The PDK used here is IHP SG13G2 with a modified .lib file: the timing, capacitance and power values were changed, while the .lef, .gds and wire RC files are unchanged. All results below are for the modified .lib, and differ from what the original PDK gives.

--- src/rtl/yukle_sakla_birimi.sv ---
// Load/store initiator for a 32-bit word-addressed data memory (async read, sync write).
// Latency accept->response: load 2, word store 2, sub-word store 3 (read-modify-write), error 1.
// Backpressure: hazir_o is high only when idle; the response is a one-cycle pulse and cannot be stalled.
module yukle_sakla_birimi #(
  parameter int BELLEK_ADRES_BIT = 11
) (
  input  logic        clk_i,
  input  logic        rst_ni,
  input  logic        istek_i,
  output logic        hazir_o,
  input  logic        yaz_i,
  input  logic [1:0]  boyut_i,
  input  logic        isaretsiz_i,
  input  logic [31:0] adres_i,
  input  logic [31:0] veri_i,
  output logic        gecerli_o,
  output logic [31:0] veri_o,
  output logic        hata_o,
  output logic        bellek_wen_o,
  output logic [31:0] bellek_adres_o,
  output logic [31:0] bellek_veri_o,
  input  logic [31:0] bellek_veri_i
);

  localparam logic [1:0] BOSTA = 2'd0;
  localparam logic [1:0] OKU   = 2'd1;
  localparam logic [1:0] YAZ   = 2'd2;
  localparam logic [1:0] YANIT = 2'd3;

  localparam logic [1:0] BOYUT_BAYT  = 2'b00;
  localparam logic [1:0] BOYUT_YARIM = 2'b01;
  localparam logic [1:0] BOYUT_KELIME = 2'b10;

  logic [1:0]  durum_q, durum_d;
  logic        yaz_q;
  logic [1:0]  boyut_q;
  logic        isaretsiz_q;
  logic [31:0] adres_q;
  logic [31:0] veri_q;
  logic [31:0] eski_q;
  logic [31:0] sonuc_q, sonuc_d;
  logic        hata_q, hata_d;

  logic        kabul;
  logic        istek_hatasi;
  logic [4:0]  bayt_kayma;
  logic [4:0]  yarim_kayma;
  logic [31:0] okunan_kayik;
  logic [31:0] yuklenen;
  logic [31:0] yazma_verisi;

  assign hazir_o = (durum_q == BOSTA);
  assign kabul   = istek_i && hazir_o;

  // Request legality, evaluated on the raw inputs so the decision is made at accept.
  always_comb begin
    istek_hatasi = 1'b0;
    case (boyut_i)
      BOYUT_YARIM:  istek_hatasi = adres_i[0];
      BOYUT_KELIME: istek_hatasi = (adres_i[1:0] != 2'b00);
      BOYUT_BAYT:   istek_hatasi = 1'b0;
      default:      istek_hatasi = 1'b1;
    endcase
    if (|adres_i[31:BELLEK_ADRES_BIT]) begin
      istek_hatasi = 1'b1;
    end
  end

  // Lane offsets: byte lane is adr[1:0], half lane is adr[1].
  assign bayt_kayma   = {adres_q[1:0], 3'b000};
  assign yarim_kayma  = {adres_q[1], 4'b0000};
  assign okunan_kayik = (boyut_q == BOYUT_BAYT) ? (bellek_veri_i >> bayt_kayma)
                                                : (bellek_veri_i >> yarim_kayma);

  // Load result: selected lane, sign- or zero-extended.
  always_comb begin
    yuklenen = bellek_veri_i;
    case (boyut_q)
      BOYUT_BAYT:  yuklenen = {{24{~isaretsiz_q & okunan_kayik[7]}}, okunan_kayik[7:0]};
      BOYUT_YARIM: yuklenen = {{16{~isaretsiz_q & okunan_kayik[15]}}, okunan_kayik[15:0]};
      default:     yuklenen = bellek_veri_i;
    endcase
  end

  // Write data: whole word for word stores, otherwise the old word with one lane replaced.
  always_comb begin
    yazma_verisi = veri_q;
    case (boyut_q)
      BOYUT_BAYT:  yazma_verisi = (eski_q & ~(32'h0000_00FF << bayt_kayma))
                                | ((veri_q & 32'h0000_00FF) << bayt_kayma);
      BOYUT_YARIM: yazma_verisi = (eski_q & ~(32'h0000_FFFF << yarim_kayma))
                                | ((veri_q & 32'h0000_FFFF) << yarim_kayma);
      default:     yazma_verisi = veri_q;
    endcase
  end

  // Next state plus the response data/error that are captured on entry to YANIT.
  always_comb begin
    durum_d = durum_q;
    sonuc_d = sonuc_q;
    hata_d  = hata_q;
    case (durum_q)
      BOSTA: begin
        if (kabul) begin
          if (istek_hatasi) begin
            durum_d = YANIT;
            sonuc_d = 32'd0;
            hata_d  = 1'b1;
          end else begin
            hata_d = 1'b0;
            if (yaz_i && (boyut_i == BOYUT_KELIME)) begin
              durum_d = YAZ;
            end else begin
              durum_d = OKU;
            end
          end
        end
      end
      OKU: begin
        if (yaz_q) begin
          durum_d = YAZ;
        end else begin
          durum_d = YANIT;
          sonuc_d = yuklenen;
        end
      end
      YAZ: begin
        durum_d = YANIT;
        sonuc_d = 32'd0;
      end
      default: begin
        durum_d = BOSTA;
      end
    endcase
  end

  // State and response registers.
  always_ff @(posedge clk_i or negedge rst_ni) begin
    if (!rst_ni) begin
      durum_q <= BOSTA;
      sonuc_q <= 32'd0;
      hata_q  <= 1'b0;
    end else begin
      durum_q <= durum_d;
      sonuc_q <= sonuc_d;
      hata_q  <= hata_d;
    end
  end

  // Request fields are captured once at accept and held for the whole transaction.
  always_ff @(posedge clk_i or negedge rst_ni) begin
    if (!rst_ni) begin
      yaz_q       <= 1'b0;
      boyut_q     <= 2'b00;
      isaretsiz_q <= 1'b0;
      adres_q     <= 32'd0;
      veri_q      <= 32'd0;
    end else if (kabul) begin
      yaz_q       <= yaz_i;
      boyut_q     <= boyut_i;
      isaretsiz_q <= isaretsiz_i;
      adres_q     <= adres_i;
      veri_q      <= veri_i;
    end
  end

  // Old word captured during OKU so the merge in YAZ does not depend on the read path.
  always_ff @(posedge clk_i or negedge rst_ni) begin
    if (!rst_ni) begin
      eski_q <= 32'd0;
    end else if (durum_q == OKU) begin
      eski_q <= bellek_veri_i;
    end
  end

  assign gecerli_o      = (durum_q == YANIT);
  assign hata_o         = (durum_q == YANIT) && hata_q;
  assign veri_o         = sonuc_q;
  assign bellek_wen_o   = (durum_q == YAZ);
  assign bellek_adres_o = {adres_q[31:2], 2'b00};
  assign bellek_veri_o  = yazma_verisi;

endmodule

--- config.mk ---
export PLATFORM = ihp-sg13g2
export DESIGN_NAME = yukle_sakla_birimi
export DESIGN_NICKNAME = d
export VERILOG_FILES = /design/src/rtl/yukle_sakla_birimi.sv
export SDC_FILE = /design/constraint.sdc
export NUM_CORES = 1
export LEC_CHECK = 0
export ABC_AREA = 1
export BUFFER_PORTS_ARGS = -buffer_cell sg13g2_buf_4
export CORE_UTILIZATION = 57
export DETAILED_ROUTE_END_ITERATION = 10
export HOLD_SLACK_MARGIN = 0.02
export LIB_FILES = /design/modified/sg13g2_stdcell_typ_1p20V_25C.lib
export PLACE_DENSITY = 0.94
export SKIP_LAST_GASP = 1
export SLEW_MARGIN = 20
export SYNTH_ARGS = -nofsm -noshare
export SYNTH_HDL_FRONTEND = slang
export SYNTH_SLANG_ARGS = --single-unit
--- constraint.sdc ---
create_clock -name clk_i -period 2.2 [get_ports clk_i]
set_input_delay 0.66 -clock clk_i [delete_from_list [all_inputs] [get_ports clk_i]]
set_output_delay 0.66 -clock clk_i [all_outputs]
set_load 0.02 [all_outputs]
--- ihp-sg13g2_excerpts/config.mk ---
# From ihp-sg13g2/config.mk (excerpt)
# A value set with ?= is a default, which the design's own settings replace.
export DONT_USE_CELLS += \
sg13g2_lgcp_1 \
sg13g2_sighold \
sg13g2_slgcp_1 \
sg13g2_dfrbp_2
export IO_PLACER_V ?= Metal2
export IO_PLACER_H ?= Metal3
export MIN_ROUTING_LAYER    ?= Metal2
export MAX_ROUTING_LAYER    ?= Metal5
--- ihp-sg13g2_excerpts/tech.lef ---
# From ihp-sg13g2/lef/sg13g2_tech.lef (excerpt)
LAYER Metal1
  TYPE ROUTING ;
  DIRECTION HORIZONTAL ;
  PITCH 0.42 ;
  WIDTH 0.16 ;
END Metal1
LAYER Metal2
  TYPE ROUTING ;
  DIRECTION VERTICAL ;
  PITCH 0.48 ;
  WIDTH 0.20 ;
END Metal2
LAYER Metal3
  TYPE ROUTING ;
  DIRECTION HORIZONTAL ;
  PITCH 0.42 ;
  WIDTH 0.20 ;
END Metal3
LAYER Metal4
  TYPE ROUTING ;
  DIRECTION VERTICAL ;
  PITCH 0.48 ;
  WIDTH 0.20 ;
END Metal4
LAYER Metal5
  TYPE ROUTING ;
  DIRECTION HORIZONTAL ;
  PITCH 0.42 ;
  WIDTH 0.20 ;
END Metal5
# From ihp-sg13g2/lef/sg13g2_stdcell.lef (excerpt)
SITE CoreSite
  CLASS CORE ;
  SIZE 0.48 BY 3.78 ;
END CoreSite
--- ihp-sg13g2_excerpts/setRC.tcl ---
# From ihp-sg13g2/setRC.tcl (excerpt)
# kohm/um and pF/um, for estimates until the routed wires are extracted.
set_layer_rc -layer Metal2 -resistance 2.53519E-03 -capacitance 1.69121E-04
set_layer_rc -layer Metal3 -resistance 1.54329E-03 -capacitance 1.82832E-04
set_layer_rc -layer Metal4 -resistance 6.31424E-04 -capacitance 1.66454E-04
set_layer_rc -layer Metal5 -resistance 6.84051E-04 -capacitance 8.57431E-05
set_wire_rc -signal -resistance 2.07259E-03 -capacitance 1.73072E-04
set_wire_rc -clock -resistance 2.48603E-03 -capacitance 1.44812E-04
--- ihp-sg13g2_excerpts/modified/cells.lib ---
/* modified .lib: these are not the original PDK's values */
/* An excerpt, not the whole library; the values are the modified ones that the flow read. It holds,
   for a selection of cell families, the type with the most instances after synthesis (run 1). It
   also covers part of the worst setup path after synthesis (run 1). Some of that path's arcs have
   their delay table, with only the index points near the path's slews and loads. The other tables
   are samples, cut to their first index points. Other cells, attributes and tables are omitted. */
/* /design/modified/sg13g2_stdcell_typ_1p20V_25C.lib (modified) */
library (sg13g2_stdcell_typ_1p20V_25C) {
  delay_model : table_lookup;
  capacitive_load_unit (1,pf);
  leakage_power_unit : "1pW";
  time_unit : "1ns";
  voltage_unit : "1V";
  nom_voltage : 1.2;
  power_lut_template (POWER_7x7ds1) {
    variable_1 : input_transition_time;
    variable_2 : total_output_net_capacitance;
  }
  lu_table_template (TIMING_DELAY_7x7ds1) {
    variable_1 : input_net_transition;
    variable_2 : total_output_net_capacitance;
  }
  power_lut_template (passive_POWER_7x1ds1) {
    variable_1 : input_transition_time;
  }
  cell (sg13g2_a21oi_1) {
    area : 9.072;
    cell_leakage_power : 77.8444;
    pin (Y) {
      direction : "output";
      function : "!((A1*A2)+B1)";
      timing () {
        related_pin : "A1";
        timing_sense : negative_unate;
        timing_type : combinational;
        cell_rise (TIMING_DELAY_7x7ds1) {
          index_1 ("0.0186, 0.0966");
          index_2 ("0.001, 0.0234");
          values ( \
            "0.0356518, 0.135814", \
            "0.0552123, 0.160483" \
          );
        }
      }
    }
    pin (A1) {
      direction : "input";
      capacitance : 0.00367698;
    }
    pin (A2) {
      direction : "input";
      capacitance : 0.00372038;
    }
    pin (B1) {
      direction : "input";
      capacitance : 0.00351151;
    }
  }
  cell (sg13g2_and2_1) {
    area : 9.072;
    cell_leakage_power : 75.6855;
    pin (X) {
      direction : "output";
      function : "(A*B)";
      timing () {
        related_pin : "A";
        timing_sense : positive_unate;
        timing_type : combinational;
        cell_rise (TIMING_DELAY_7x7ds1) {
          index_1 ("0.0186, 0.0966");
          index_2 ("0.001, 0.0234");
          values ( \
            "0.0596677, 0.121574", \
            "0.0886385, 0.151421" \
          );
        }
      }
    }
    pin (A) {
      direction : "input";
      capacitance : 0.00345788;
    }
    pin (B) {
      direction : "input";
      capacitance : 0.00344912;
    }
  }
  cell (sg13g2_buf_1) {
    area : 7.2576;
    cell_leakage_power : 93.7694;
    pin (X) {
      direction : "output";
      function : "A";
    }
    pin (A) {
      direction : "input";
      capacitance : 0.00287451;
    }
  }
  cell (sg13g2_buf_4) {
    area : 14.5152;
    pin (X) {
      direction : "output";
      function : "A";
      timing () {
        related_pin : "A";
        timing_sense : positive_unate;
        timing_type : combinational;
        cell_fall (TIMING_DELAY_7x7ds1) {
          index_1 ("0.0186, 0.0966, 0.174");
          index_2 ("0.001, 0.0936");
          values ( \
            "0.0499557, 0.101317", \
            "0.0798761, 0.132044", \
            "0.09962, 0.153457" \
          );
        }
      }
    }
    pin (A) {
      direction : "input";
      capacitance : 0.00470173;
    }
  }
  cell (sg13g2_dfrbpq_1) {
    area : 48.9888;
    cell_leakage_power : 342.046;
    pin (Q) {
      direction : "output";
      function : "IQ";
      timing () {
        related_pin : "CLK";
        timing_sense : non_unate;
        timing_type : rising_edge;
        cell_rise (TIMING_DELAY_7x7ds1) {
          index_1 ("0.0186, 0.0966");
          index_2 ("0.001, 0.0234");
          values ( \
            "0.157875, 0.223772", \
            "0.195822, 0.262299" \
          );
        }
      }
    }
    pin (CLK) {
      direction : "input";
      capacitance : 0.00271429;
      internal_power () {
        rise_power (passive_POWER_7x1ds1) {
          index_1 ("0.0186, 0.0966, 0.174");
          values ( \
            "0.0141399, 0.0136454, 0.0136792" \
          );
        }
      }
    }
    pin (D) {
      direction : "input";
      capacitance : 0.00139123;
    }
    pin (RESET_B) {
      direction : "input";
      capacitance : 0.00498493;
    }
    ff (IQ,IQN) {
      clear : "RESET_B'";
      clocked_on : "CLK";
      next_state : "D";
    }
  }
  cell (sg13g2_inv_1) {
    area : 5.4432;
    cell_leakage_power : 52.2927;
    pin (Y) {
      direction : "output";
      function : "!(A)";
    }
    pin (A) {
      direction : "input";
      capacitance : 0.00286745;
    }
  }
  cell (sg13g2_inv_4) {
    area : 10.8864;
    pin (Y) {
      direction : "output";
      function : "!(A)";
      timing () {
        related_pin : "A";
        timing_sense : negative_unate;
        timing_type : combinational;
        cell_fall (TIMING_DELAY_7x7ds1) {
          index_1 ("0.0186, 0.0966");
          index_2 ("0.001, 0.0936");
          values ( \
            "0.0174031, 0.0771623", \
            "0.0342189, 0.125914" \
          );
        }
      }
    }
    pin (A) {
      direction : "input";
      capacitance : 0.0112211;
    }
  }
  cell (sg13g2_mux2_1) {
    area : 18.144;
    cell_leakage_power : 162.584;
    pin (X) {
      direction : "output";
      function : "(!S*A0)+(S*A1)";
      timing () {
        related_pin : "A0";
        timing_sense : positive_unate;
        timing_type : combinational;
        cell_rise (TIMING_DELAY_7x7ds1) {
          index_1 ("0.0186, 0.0966, 0.174");
          index_2 ("0.001, 0.0234");
          values ( \
            "0.06221, 0.117818", \
            "0.0901744, 0.146045", \
            "0.109204, 0.165778" \
          );
        }
      }
      internal_power () {
        related_pin : "S";
        rise_power (POWER_7x7ds1) {
          index_1 ("0.0186, 0.0966");
          index_2 ("0.001, 0.0234, 0.039");
          values ( \
            "0.0122536, 0.0127674, 0.0128046", \
            "0.0121303, 0.0126181, 0.0126969" \
          );
        }
      }
    }
    pin (A0) {
      direction : "input";
      capacitance : 0.00339227;
    }
    pin (A1) {
      direction : "input";
      capacitance : 0.00351922;
    }
    pin (S) {
      direction : "input";
      capacitance : 0.00616138;
    }
  }
  cell (sg13g2_nand2_1) {
    area : 7.2576;
    cell_leakage_power : 38.9979;
    pin (Y) {
      direction : "output";
      function : "!(A*B)";
      timing () {
        related_pin : "A";
        timing_sense : negative_unate;
        timing_type : combinational;
        cell_rise (TIMING_DELAY_7x7ds1) {
          index_1 ("0.0186, 0.0966, 0.174");
          index_2 ("0.001, 0.0234");
          values ( \
            "0.0265801, 0.101627", \
            "0.0511356, 0.15153", \
            "0.0633898, 0.19107" \
          );
        }
      }
    }
    pin (A) {
      direction : "input";
      capacitance : 0.00409802;
    }
    pin (B) {
      direction : "input";
      capacitance : 0.00422893;
    }
  }
  cell (sg13g2_nor2_1) {
    area : 7.2576;
    cell_leakage_power : 47.2664;
    pin (Y) {
      direction : "output";
      function : "!(A+B)";
    }
    pin (A) {
      direction : "input";
      capacitance : 0.00334475;
    }
    pin (B) {
      direction : "input";
      capacitance : 0.00321097;
    }
  }
  cell (sg13g2_nor2b_1) {
    area : 9.072;
    pin (Y) {
      direction : "output";
      function : "!(A+!B_N)";
      timing () {
        related_pin : "B_N";
        timing_sense : positive_unate;
        timing_type : combinational;
        cell_rise (TIMING_DELAY_7x7ds1) {
          index_1 ("0.0186, 0.0966, 0.174, 0.3294");
          index_2 ("0.001, 0.0234");
          values ( \
            "0.0877065, 0.247903", \
            "0.128623, 0.289122", \
            "0.154927, 0.315646", \
            "0.192345, 0.354035" \
          );
        }
      }
    }
    pin (A) {
      direction : "input";
      capacitance : 0.00321583;
    }
    pin (B_N) {
      direction : "input";
      capacitance : 0.00249252;
    }
  }
  cell (sg13g2_o21ai_1) {
    area : 9.072;
    cell_leakage_power : 84.8488;
    pin (Y) {
      direction : "output";
      function : "!((A1+A2)*B1)";
      timing () {
        related_pin : "A1";
        timing_sense : negative_unate;
        timing_type : combinational;
        cell_rise (TIMING_DELAY_7x7ds1) {
          index_1 ("0.0186, 0.0966");
          index_2 ("0.001, 0.0234");
          values ( \
            "0.0581521, 0.194555", \
            "0.082953, 0.222748" \
          );
        }
      }
      internal_power () {
        related_pin : "B1";
        rise_power (POWER_7x7ds1) {
          index_1 ("0.0186, 0.0966");
          index_2 ("0.001, 0.0234, 0.039");
          values ( \
            "0.00224398, 0.00292447, 0.00291437", \
            "0.00204077, 0.00261173, 0.00266336" \
          );
        }
      }
    }
    pin (A1) {
      direction : "input";
      capacitance : 0.00428187;
    }
    pin (A2) {
      direction : "input";
      capacitance : 0.00424256;
    }
    pin (B1) {
      direction : "input";
      capacitance : 0.00407623;
    }
  }
  cell (sg13g2_tielo) {
    area : 7.2576;
    cell_leakage_power : 38.7582;
    pin (L_LO) {
      direction : "output";
      function : "0";
    }
  }
}
(results with the modified .lib)
# The excerpt's cells in the synthesized netlist (run 1)
# synth_cell_usage
lib_cell	count	area_um2
dfrbpq_1	135	6613.5
inv_1	95	517.1
o21ai_1	88	798.3
mux2_1	83	1506.0
nor2_1	64	464.5
buf_1	58	420.9
a21oi_1	46	417.3
nand2_1	43	312.1
and2_1	10	90.7
buf_4	4	58.1
inv_4	1	10.9
nor2b_1	1	9.1
tielo	1	7.3
other types (11)	81	860.3
all cells	710	12086.0

# Worst setup path after synthesis (run 1), arc by arc
# No wires, ideal clock.
# synth_path_start
path_type	register -> output
launch_clk_at_ns	0.0000
# synth_arcs
lib_cell	pins	edge_in_out	input_transition_ns	fanout	load_cap_pF	cell_delay_ns	t_out_ns
dfrbpq_1	CLK to Q	rise to rise	0.0000	1	0.0111	0.1784	0.1784
buf_8	A to X	rise to rise	0.0563	10	0.0470	0.0738	0.2522
inv_4	A to Y	rise to fall	0.0305	2	0.0123	0.0278	0.2800
buf_4	A to X	fall to fall	0.0190	10	0.0339	0.0683	0.3484
nand2_1	A to Y	fall to rise	0.0322	4	0.0182	0.0918	0.4401
nor2b_1	B_N to Y	rise to rise	0.1051	1	0.0029	0.1452	0.5854
inv_1	A to Y	rise to fall	0.0572	7	0.0283	0.1135	0.6989
nand2_1	A to Y	fall to rise	0.1024	1	0.0041	0.0664	0.7653
nand3_1	A to Y	rise to fall	0.0514	1	0.0200	0.2040	0.9692
# synth_capture
t_arrival_ns	0.9692
required_ns	1.5400
path_slack_ns	0.5708

(results with the modified .lib)
==> results of run 1 <==
## final cells by class
class / count / area share (%)
sequential: 135 / 39.9
multi-input combinational: 405 / 26.1
timing repair buffer: 281 / 21.2
clock buffer: 56 / 9.37
inverter: 100 / 3.37
tie: 2 / 0.0875
## timing repair
item,4_1_cts,5_1_grt
setup buffers,0,4
hold buffers,0,0
endpoints found under the setup margin,0,7
gates resized for setup,0,3
## critical path: stages (launching register included)
cell and delay, ns:
dfrbpq_1 0.25, inv_4 0.07, nand2_1 0.16, a21oi_2 0.20, buf_1 0.20, a22oi_1 0.09, o21ai_1 0.06, buf_4 0.11
## sequential cells by signal (all words and copies together) (netlist names)
signal,flops
hata_q,1
isaretsiz_q,1
yaz_q,1
eski_q,32
adres_q,32
veri_q,32
veri_o,32
boyut_q,2
durum_q,2
## how the worst max path moves through the flow
stage / from / endpoint / slack [ns] / cells past startpoint
after global placement: adres_i[18] / veri_o[21] / 0.39 / 9
after CTS: boyut_q[1] / bellek_veri_o[14] / 0.05 / 6
after detailed placement: adres_i[14] / veri_o[8] / 0.33 / 9
after floorplan: boyut_q[1] / bellek_veri_o[10] / 0.57 / 8
final: boyut_q[1] / bellek_veri_o[18] / 0.09 / 7
after global routing: boyut_q[1] / bellek_veri_o[13] / 0.002 / 7
## metrics by stage
step / instance area [µm²] / total power, mW / instances
4_1_cts: 16600 / 16.4 / 975
2_1_floorplan: 12100 / 9.79 / 711
3_5_place_dp: 15000 / 12.2 / 919
5_1_grt: 16600 / 17.0 / 979
3_3_place_gp: 15000 / 12.0 / 917
6_report: 16600 / 16.5 / 979
## cells in the final DEF, fill, tap and decap left out
cell type  instances
nand2_1           43
buf_4            201
tielo              2
a21oi_2            2
inv_1             94
o21ai_1           88
buf_16            16
a21oi_1           46
nor2_2             7
inv_4              1
nor3_1             2
dfrbpq_1         135
nand3_1           14
and2_1            10
nand2b_1           1
nand2_2            2
a22oi_1           41
buf_1             80
inv_2              5
nor2_1            64
buf_2              7
mux2_1            83
nor2b_1            1
and3_1             1
buf_8             33
## cell families (layout without fill, tap and decap cells)
group	after synthesis	after routing	share of synthesized area, %
buffers and inverters	169	437	9.34
DFF	135	135	54.7
other	1	2	0.0600
muxes	83	83	12.5
AOI/OAI and AO/OA	177	177	14.0
and+or+nand+nor	145	145	9.44
## metal layers
layer / up-vias / global-route usage [%] / part of all wire (%)
Metal1: 2977 / - / -
Metal2: 2884 / 34.0 / 50
Metal3: 357 / 18.8 / 42
Metal4: 2 / 0.588 / 7.6
Metal5: - / 0 / 0.099
## power by group
| part | internal, mW | switching (mW) | total, mW |
|---|---|---|---|
| registers | 6.26 | 0.640 | 6.90 |
| logic | 2.84 | 2.56 | 5.40 |
| clock network | 3.15 | 1.02 | 4.17 |
==> impl_metrics.ini, run 1 <==
[status]
status = finished, violations left
violations = max-fanout violations

[synth]
synth_cell_types = 24
syn_area_per_cell_um2 = 17.0
ys_warn_count = 1
synth.top_cell.area_share_pct = 54.7
ys_ff_latch = 135
yosysTopAreaCell = dfrbpq_1
synth_commonest_cells = 135 x dfrbpq_1, 95 x inv_1, 88 x o21ai_1
yosysMostFrequentCell = dfrbpq_1
netlist_top_cells_area = dfrbpq_1 55%, mux2_1 12%, o21ai_1 6.6%
yosysSeqAreaShare_pct = 54.7
synthFlopType = dfrbpq_1
syn_inst = 710
synth.cell_area_um2 = 12100

[clocking]
clock_latency_ns = 0.31
cts_made_buffers = 49
root_buffer = buf_8
cts_sinks = 135
clkTransAtPathRegs_ns = 0.02
clockBufferDepth = 3
h-tree-depth = 5
cts_tree = built

[sta]
setup_slack_ns = 0.0898
fin_worst_skew_ns = 0.00643
tightestPinTransition_ns = 0.384
relSlewSlack_pct = 84.7
slew_violations = 0
grt_setup_unrepaired = no
hold_violations = 0
finalCriticalPeriod_ns = 2.11
setup_tns_ns = 0
whs_ns = 0.300
period_share_pct = 95.9
setup_violations = 0
clock.fmax_mhz = 474
drv_fanout = 1

[worst_hold_path]
worstHoldEndpoint = veri_q[26]
hp-class = register to register
min-delay-start = veri_q[26]
min_path_cells = 1

[drt]
via_count = 6220
ant_nets = 0
avgViaCountPerCell = 6.35
wl_metal4_um = 2390
drt_pre_antenna_iters = 5
routedWlPerCell_um = 32.1
initialDrtViolationCount = 456
metal3_wirelength_um = 13300
routed_wl_um = 31500
wirelength_metal2_um = 15700
drc = 0

[finish]
final_core_util_pct = 79.7
drive_above_1_share_pct = 28.0
seqCellArea_um2 = 6610
fill_cells = 697
nets = 1077
multi_input_area_um2 = 4340
n_antenna_cell = 0
area_growth_pct = 37.3

[floorplan]
fp.dieH_um = 181
die_area_um2 = 32600
core_area_um2 = 20800
die_w_um = 181
start_util_pct = 58.1
taps = 0
ios = 203
num_rows = 38

[setup_path]
required_ns = 1.54
critPathKind = register to primary output
end_kind = primary output
crit_arrival_ns = 1.45
rrSetupSlack_ns = 0.61
reg2reg_depth = 9
r2r-start = boyut_q[1]
path_max_fanout = 8
reg2reg_to = veri_o[22]
startpoint_type = register

[job]
max_cap_viol_count = 0

[placed_design]
dp_hpwl_um = 23600
pre_cts_ws_ns = 0.326
place.port_buffers = 200
place.gp.congestion = 0.572

[power_and_ir_drop]
ir_drop_uv = 13000
power.density_nw_per_um2 = 992
power.leakage_nw = 320

[grt]
antenna_found_initial = 0
grt_usage_pct = 12.9
grt-ovfl-total = 0
grt_pass1_vias = 6215
grt_pass1_wl_um = 47200
grt_max_degree = 17
No activity file was read; power rests on OpenSTA's default activity.
==> run 2: changes to the inputs <==
--- a/config.mk
+++ b/config.mk
@@ -8,9 +8,10 @@
 export ABC_AREA = 1
 export BUFFER_PORTS_ARGS = -buffer_cell sg13g2_buf_4
-export CORE_UTILIZATION = 57
+export CORE_UTILIZATION = 58
+export CTS_BUF_LIST = sg13g2_buf_4 sg13g2_buf_8
 export DETAILED_ROUTE_END_ITERATION = 10
 export HOLD_SLACK_MARGIN = 0.02
 export LIB_FILES = /design/modified/sg13g2_stdcell_typ_1p20V_25C.lib
-export PLACE_DENSITY = 0.94
+export PLACE_DENSITY = 0.95
 export SKIP_LAST_GASP = 1
 export SLEW_MARGIN = 20
==> constraint.sdc (replaced) <==
create_clock -name clk_i -period 2.2 [get_ports clk_i]
set_input_delay 0.66 -clock clk_i [delete_from_list [all_inputs] [get_ports clk_i]]
set_output_delay 0.66 -clock clk_i [all_outputs]
set_load 0.01 [all_outputs]
(results with the modified .lib)
==> run 2 against run 1 <==
  * The run still ends with max-fanout violations unresolved
  * Setup slack worse by 0.014 ns
  * Clock power down 22%
  * Final cell count decreased by 0.72%
  * Hold slack gained 0.00051 ns
  * Combinational power is 6.9% lower
  * Clock skew hardly changed
  * Via count fell by 0.35%
  * Wire length is 0.40% higher
  * Critical endpoint is now bellek_veri_o[14]
  * Largest cell class unchanged
  * Largest power group unchanged
==> impl_metrics.ini, run 2 (synthesis results as in run 1) <==
[status]
status = finished, violations left
violations = max-fanout violations

[sta]
tightestPinTransition_ns = 0.385
grt_setup_unrepaired = yes
drv_fanout = 1
clock.fmax_mhz = 471
hold_violations = 0
fin_worst_skew_ns = 0.00599
slew_violations = 0
finalCriticalPeriod_ns = 2.12
setup_violations = 0
period_share_pct = 96.6
relSlewSlack_pct = 84.6
setup_slack_ns = 0.0754

[floorplan]
die_area_um2 = 32200
ios = 203
num_rows = 37
start_util_pct = 60.0
die_w_um = 179
taps = 0
core_area_um2 = 20100
fp.dieH_um = 179

[setup_path]
critPathKind = register to primary output
required_ns = 1.54
crit_arrival_ns = 1.46
reg2reg_to = veri_o[12]
rrSetupSlack_ns = 0.63
r2r-start = boyut_q[1]
reg2reg_depth = 8
path_max_fanout = 8
startpoint_type = register
end_kind = primary output
crit_start = boyut_q[1]

[placed_design]
place_inst = 916
pre_cts_ws_ns = 0.354
place.gp.congestion = 0.580
dp_hpwl_um = 24500
place.port_buffers = 200

[power_and_ir_drop]
p_comb_share_pct = 33.2
p_switching_mw = 3.73
p_clk_share_pct = 21.4
p_sw_share_pct = 24.6
power.leakage_nw = 299
ir_drop_uv = 16100
power.internal_mw = 11.4
p_total_mw = 15.2
seq_power_share_pct = 45.4
power.density_nw_per_um2 = 937

[finish]
n_antenna_cell = 0
drive_above_1_share_pct = 28.5
seqCellArea_um2 = 6610
final_common_cell = buf_4
nets = 1070
mostFrequentLayoutCells = 201 x buf_4, 135 x dfrbpq_1, 101 x inv_1
fin_cells = 972
final_core_util_pct = 80.4
multi_input_area_um2 = 4340
area_growth_pct = 33.9
fill_cells = 682

[clocking]
root_buffer = buf_8
cts_made_buffers = 49
cts_tree = built
clockBufferDepth = 3
clkTransAtPathRegs_ns = 0.02
h-tree-depth = 5
cts_sinks = 135
clock_latency_ns = 0.25
hold_buffers = 0

[drt]
initialDrtViolationCount = 511
drc = 0
routed_wl_um = 31600
ant_nets = 0
avgViaCountPerCell = 6.38
drt_pre_antenna_iters = 5
via_count = 6198
routedWlPerCell_um = 32.5

[worst_hold_path]
hp-class = register to register
worstHoldEndpoint = adres_q[12]
min_path_cells = 1
min-delay-start = adres_q[12]

[grt]
grt_usage_pct = 13.0
grt_max_degree = 17
grt_pass1_wl_um = 46200
grt-ovfl-total = 0
grt_pass1_vias = 6184
antenna_found_initial = 0

[job]
max_cap_viol_count = 0
## run 2: changes by cell type in the layout (fill, tap and decap cells not counted)
cell,before,now
buf_16,16,0
buf_1,80,63
buf_8,33,49
buf_2,7,10
inv_1,94,101
## run 2: worst max path at each step
stage	endpoint	slack, ns
3_3_place_gp	veri_o[20]	0.42
5_1_grt	bellek_veri_o[14]	-0.01
6_report	bellek_veri_o[14]	0.08
3_5_place_dp	veri_o[1]	0.35
4_1_cts	bellek_veri_o[7]	0.07
2_1_floorplan	bellek_veri_o[10]	0.64
## run 2: routing by layer
layer   wire length (µm)  global-route usage (%)  share of wire (%)
Metal2             15500                    32.5                 49
Metal3             13600                    19.7                 43
Metal4              2360                    1.01                7.5
Metal5               119                       0               0.38
## run 2: final cells by class
| type | instances | area share, % |
|---|---|---|
| Clock inverter | 7 | 0.235 |
| Inverter | 100 | 3.45 |
| Clock buffer | 49 | 7.14 |
| Tie cell | 2 | 0.0897 |
| Timing Repair Buffer | 274 | 21.4 |
| Sequential cell | 135 | 40.9 |
| Multi-Input combinational cell | 405 | 26.8 |
## run 2: power groups by stage
stage	clock network, mW	registers (mW)	logic [mW]
after detailed placement	0	6.90	4.95
after CTS	3.24	6.89	5.01
after global placement	0	6.87	4.81
after global routing	3.36	6.98	5.34
final	3.25	6.89	5.03
after floorplan	0	6.65	2.76
## run 2: worst max-delay path: stages, from the launching register on
cell and delay (ns):
dfrbpq_1 0.26, inv_4 0.09, nand2_2 0.17, nor2_2 0.29, nand3_1 0.17, nand3_1 0.14
buf_4 0.10
## run 2: repair_timing
action                     CTS  global route
setup buffers                0             0
setup endpoints to repair    0             9
resized for setup            0             2
## run 2: through the flow
step	setup TNS (ns)	cell area (µm²)	hold WS, ns
floorplan	0	12100	0.281
detailed placement	0	15000	0.296
global placement	0	15000	0.294
CTS	0	16200	0.303
finish	0	16200	0.301
global route	-0.0137	16200	0.307
==> run 3: changes to the inputs <==
Settings changed: CORE_ASPECT_RATIO set to 1.1, CTS_BUF_LIST sg13g2_buf_4 sg13g2_buf_8 to sg13g2_buf_2.
(results with the modified .lib)
==> run 3 against run 2 <==
  * The flow still finishes with violations (max-fanout violations)
  * Wire length shrank 7.9%
  * Global-route usage shrank 0.89 points
  * Maximum frequency grew 0.79%
  * First-iteration DRC count down 12%
  * Utilization decreased by 3.6 points
  * Combinational power is essentially flat
  * Hold slack gained 0.0034 ns
  * Critical endpoint is now bellek_veri_o[13]
  * Largest cell class unchanged
  * Highest routed layer is now Metal4
==> impl_metrics.ini, run 3 (synthesis results as in run 1) <==
[finish]
fill_cells = 825
drive_above_1_share_pct = 28.3
nets = 1076
n_antenna_cell = 0
final_common_cell = buf_4
fin_cells = 978
final_design_area_no_fill_um2 = 15500
area_growth_pct = 28.5
mostFrequentLayoutCells = 202 x buf_4, 133 x dfrbpq_1, 101 x inv_1

[power_and_ir_drop]
p_switching_mw = 3.37
power.density_nw_per_um2 = 843
ir_drop_uv = 12300
p_sw_share_pct = 25.7
seq_power_share_pct = 52.2
p_comb_share_pct = 38.1
power.leakage_nw = 296
p_clk_share_pct = 9.7
power.internal_mw = 9.73

[drt]
via_count = 5852
avgViaCountPerCell = 5.98
drt_pre_antenna_iters = 4
initialDrtViolationCount = 450
routed_wl_um = 29100
drc = 0
ant_nets = 0
routedWlPerCell_um = 29.7

[sta]
period_share_pct = 95.8
setup_violations = 0
finalCriticalPeriod_ns = 2.11
clock.fmax_mhz = 474
whs_ns = 0.304
hold_violations = 0
drv_fanout = 1
fin_worst_skew_ns = 0.0172
relSlewSlack_pct = 83.6
setup_slack_ns = 0.0922
tightestPinTransition_ns = 0.412
setup_tns_ns = 0
slew_violations = 0

[grt]
metal3_usage_pct = 17.9
grt_pass1_wl_um = 43400
antenna_found_initial = 0
grt_pass1_vias = 6080
grt-ovfl-total = 0
use_metal4_pct = 1.18
busiest_layer = Metal2
grt_usage_pct = 12.1
metal2_usage_pct = 30.6
grt_max_degree = 17

[placed_design]
dpl_cell_area_um2 = 15000
dp_hpwl_um = 23500
pre_cts_ws_ns = 0.315
place.port_buffers = 200
place.gp.congestion = 0.590
place_inst = 916

[setup_path]
crit_family = simple AND/OR/NAND/NOR gates
critPathKind = register to primary output
path_cells = inv_4 -> nand2_2 -> nor2_2 -> nor2b_1 -> inv_2 -> buf_1 -> nand2_1 -> nand3_1 -> buf_4
slowest_delay_ns = 0.26
crit_arrival_ns = 1.45
startpoint_type = register
reg2reg_depth = 11
required_ns = 1.54
r2r-start = boyut_q[1]
cp_slowest_cell = dfrbpq_2
cp_num_buf_inv = 4
end_kind = primary output
rrSetupSlack_ns = 0.56
reg2reg_to = veri_o[19]
path_depth = 9
path_max_fanout = 7

[clocking]
clockBufferDepth = 3
clock_latency_ns = 0.35
clkTransAtPathRegs_ns = 0.04
hold_buffers = 0
cts_made_buffers = 49
cts_sinks = 135
h-tree-depth = 5
cts_tree = built
root_buffer = buf_2

[floorplan]
die_w_um = 173
ios = 203
taps = 0
num_rows = 39
die_area_um2 = 32200
fp.dieH_um = 186
start_util_pct = 59.7
core_area_um2 = 20200

[status]
violations = max-fanout violations
status = finished, violations left

[worst_hold_path]
hp-class = register to register
min_path_cells = 1
min-delay-start = veri_q[27]
worstHoldEndpoint = veri_q[27]

[job]
max_cap_viol_count = 0
## run 3: cell types whose count changed in the layout (fill, tap and decap cells not counted)
cell,change
buf_1,+9
buf_4,+1
nand2_2,+1
dfrbpq_2,+2
buf_2,+44
nand2_1,-1
buf_8,-48
dfrbpq_1,-2
## run 3: timing repair
item / CTS / global route
gates resized for setup: 1 / 3
setup endpoints to repair: 2 / 18
pin swaps: 0 / 2
setup buffers: 0 / 6
## run 3: routing by layer
layer	wire length [µm]	part of all wire [%]
Metal3	12400	43
Metal5	0	0
Metal2	14900	51
Metal4	1810	6.2
## run 3: worst max path at each step
stage	start	to	slack (ns)
2_1_floorplan	boyut_q[1]	bellek_veri_o[10]	0.64
3_3_place_gp	adres_i[18]	veri_o[12]	0.39
3_5_place_dp	adres_i[11]	veri_o[31]	0.31
4_1_cts	boyut_q[1]	bellek_veri_o[9]	0.02
5_1_grt	boyut_q[1]	bellek_veri_o[9]	-0.05
6_report	boyut_q[1]	bellek_veri_o[13]	0.09
## run 3: stage by stage
step / util (%) / total power, mW
after floorplan: - / 9.42
after global placement: 74.1 / 11.7
after detailed placement: 74.1 / 11.8
after CTS: 76.5 / 13.0
after global routing: 76.8 / 13.6
final: 76.8 / 13.1
## run 3: power by group through the flow
stage	Clock [mW]	Combinational, mW	Sequential, mW
after CTS	1.27	4.95	6.83
after global routing	1.38	5.32	6.93
after floorplan	0	2.76	6.65
after detailed placement	0	4.93	6.87
after global placement	0	4.81	6.85
final	1.27	5.00	6.84
## run 3: final cells by class
class | count | area (µm²) | area share (%)
repair buffers | 280 | 3520 | 22.7
clock buffers | 49 | 445 | 2.86
tie cells | 2 | 14.5 | 0.0934
clock inverters | 7 | 38.1 | 0.245
inverters | 100 | 559 | 3.60
flip-flops and latches | 135 | 6620 | 42.6
multi-input cells | 405 | 4340 | 27.9
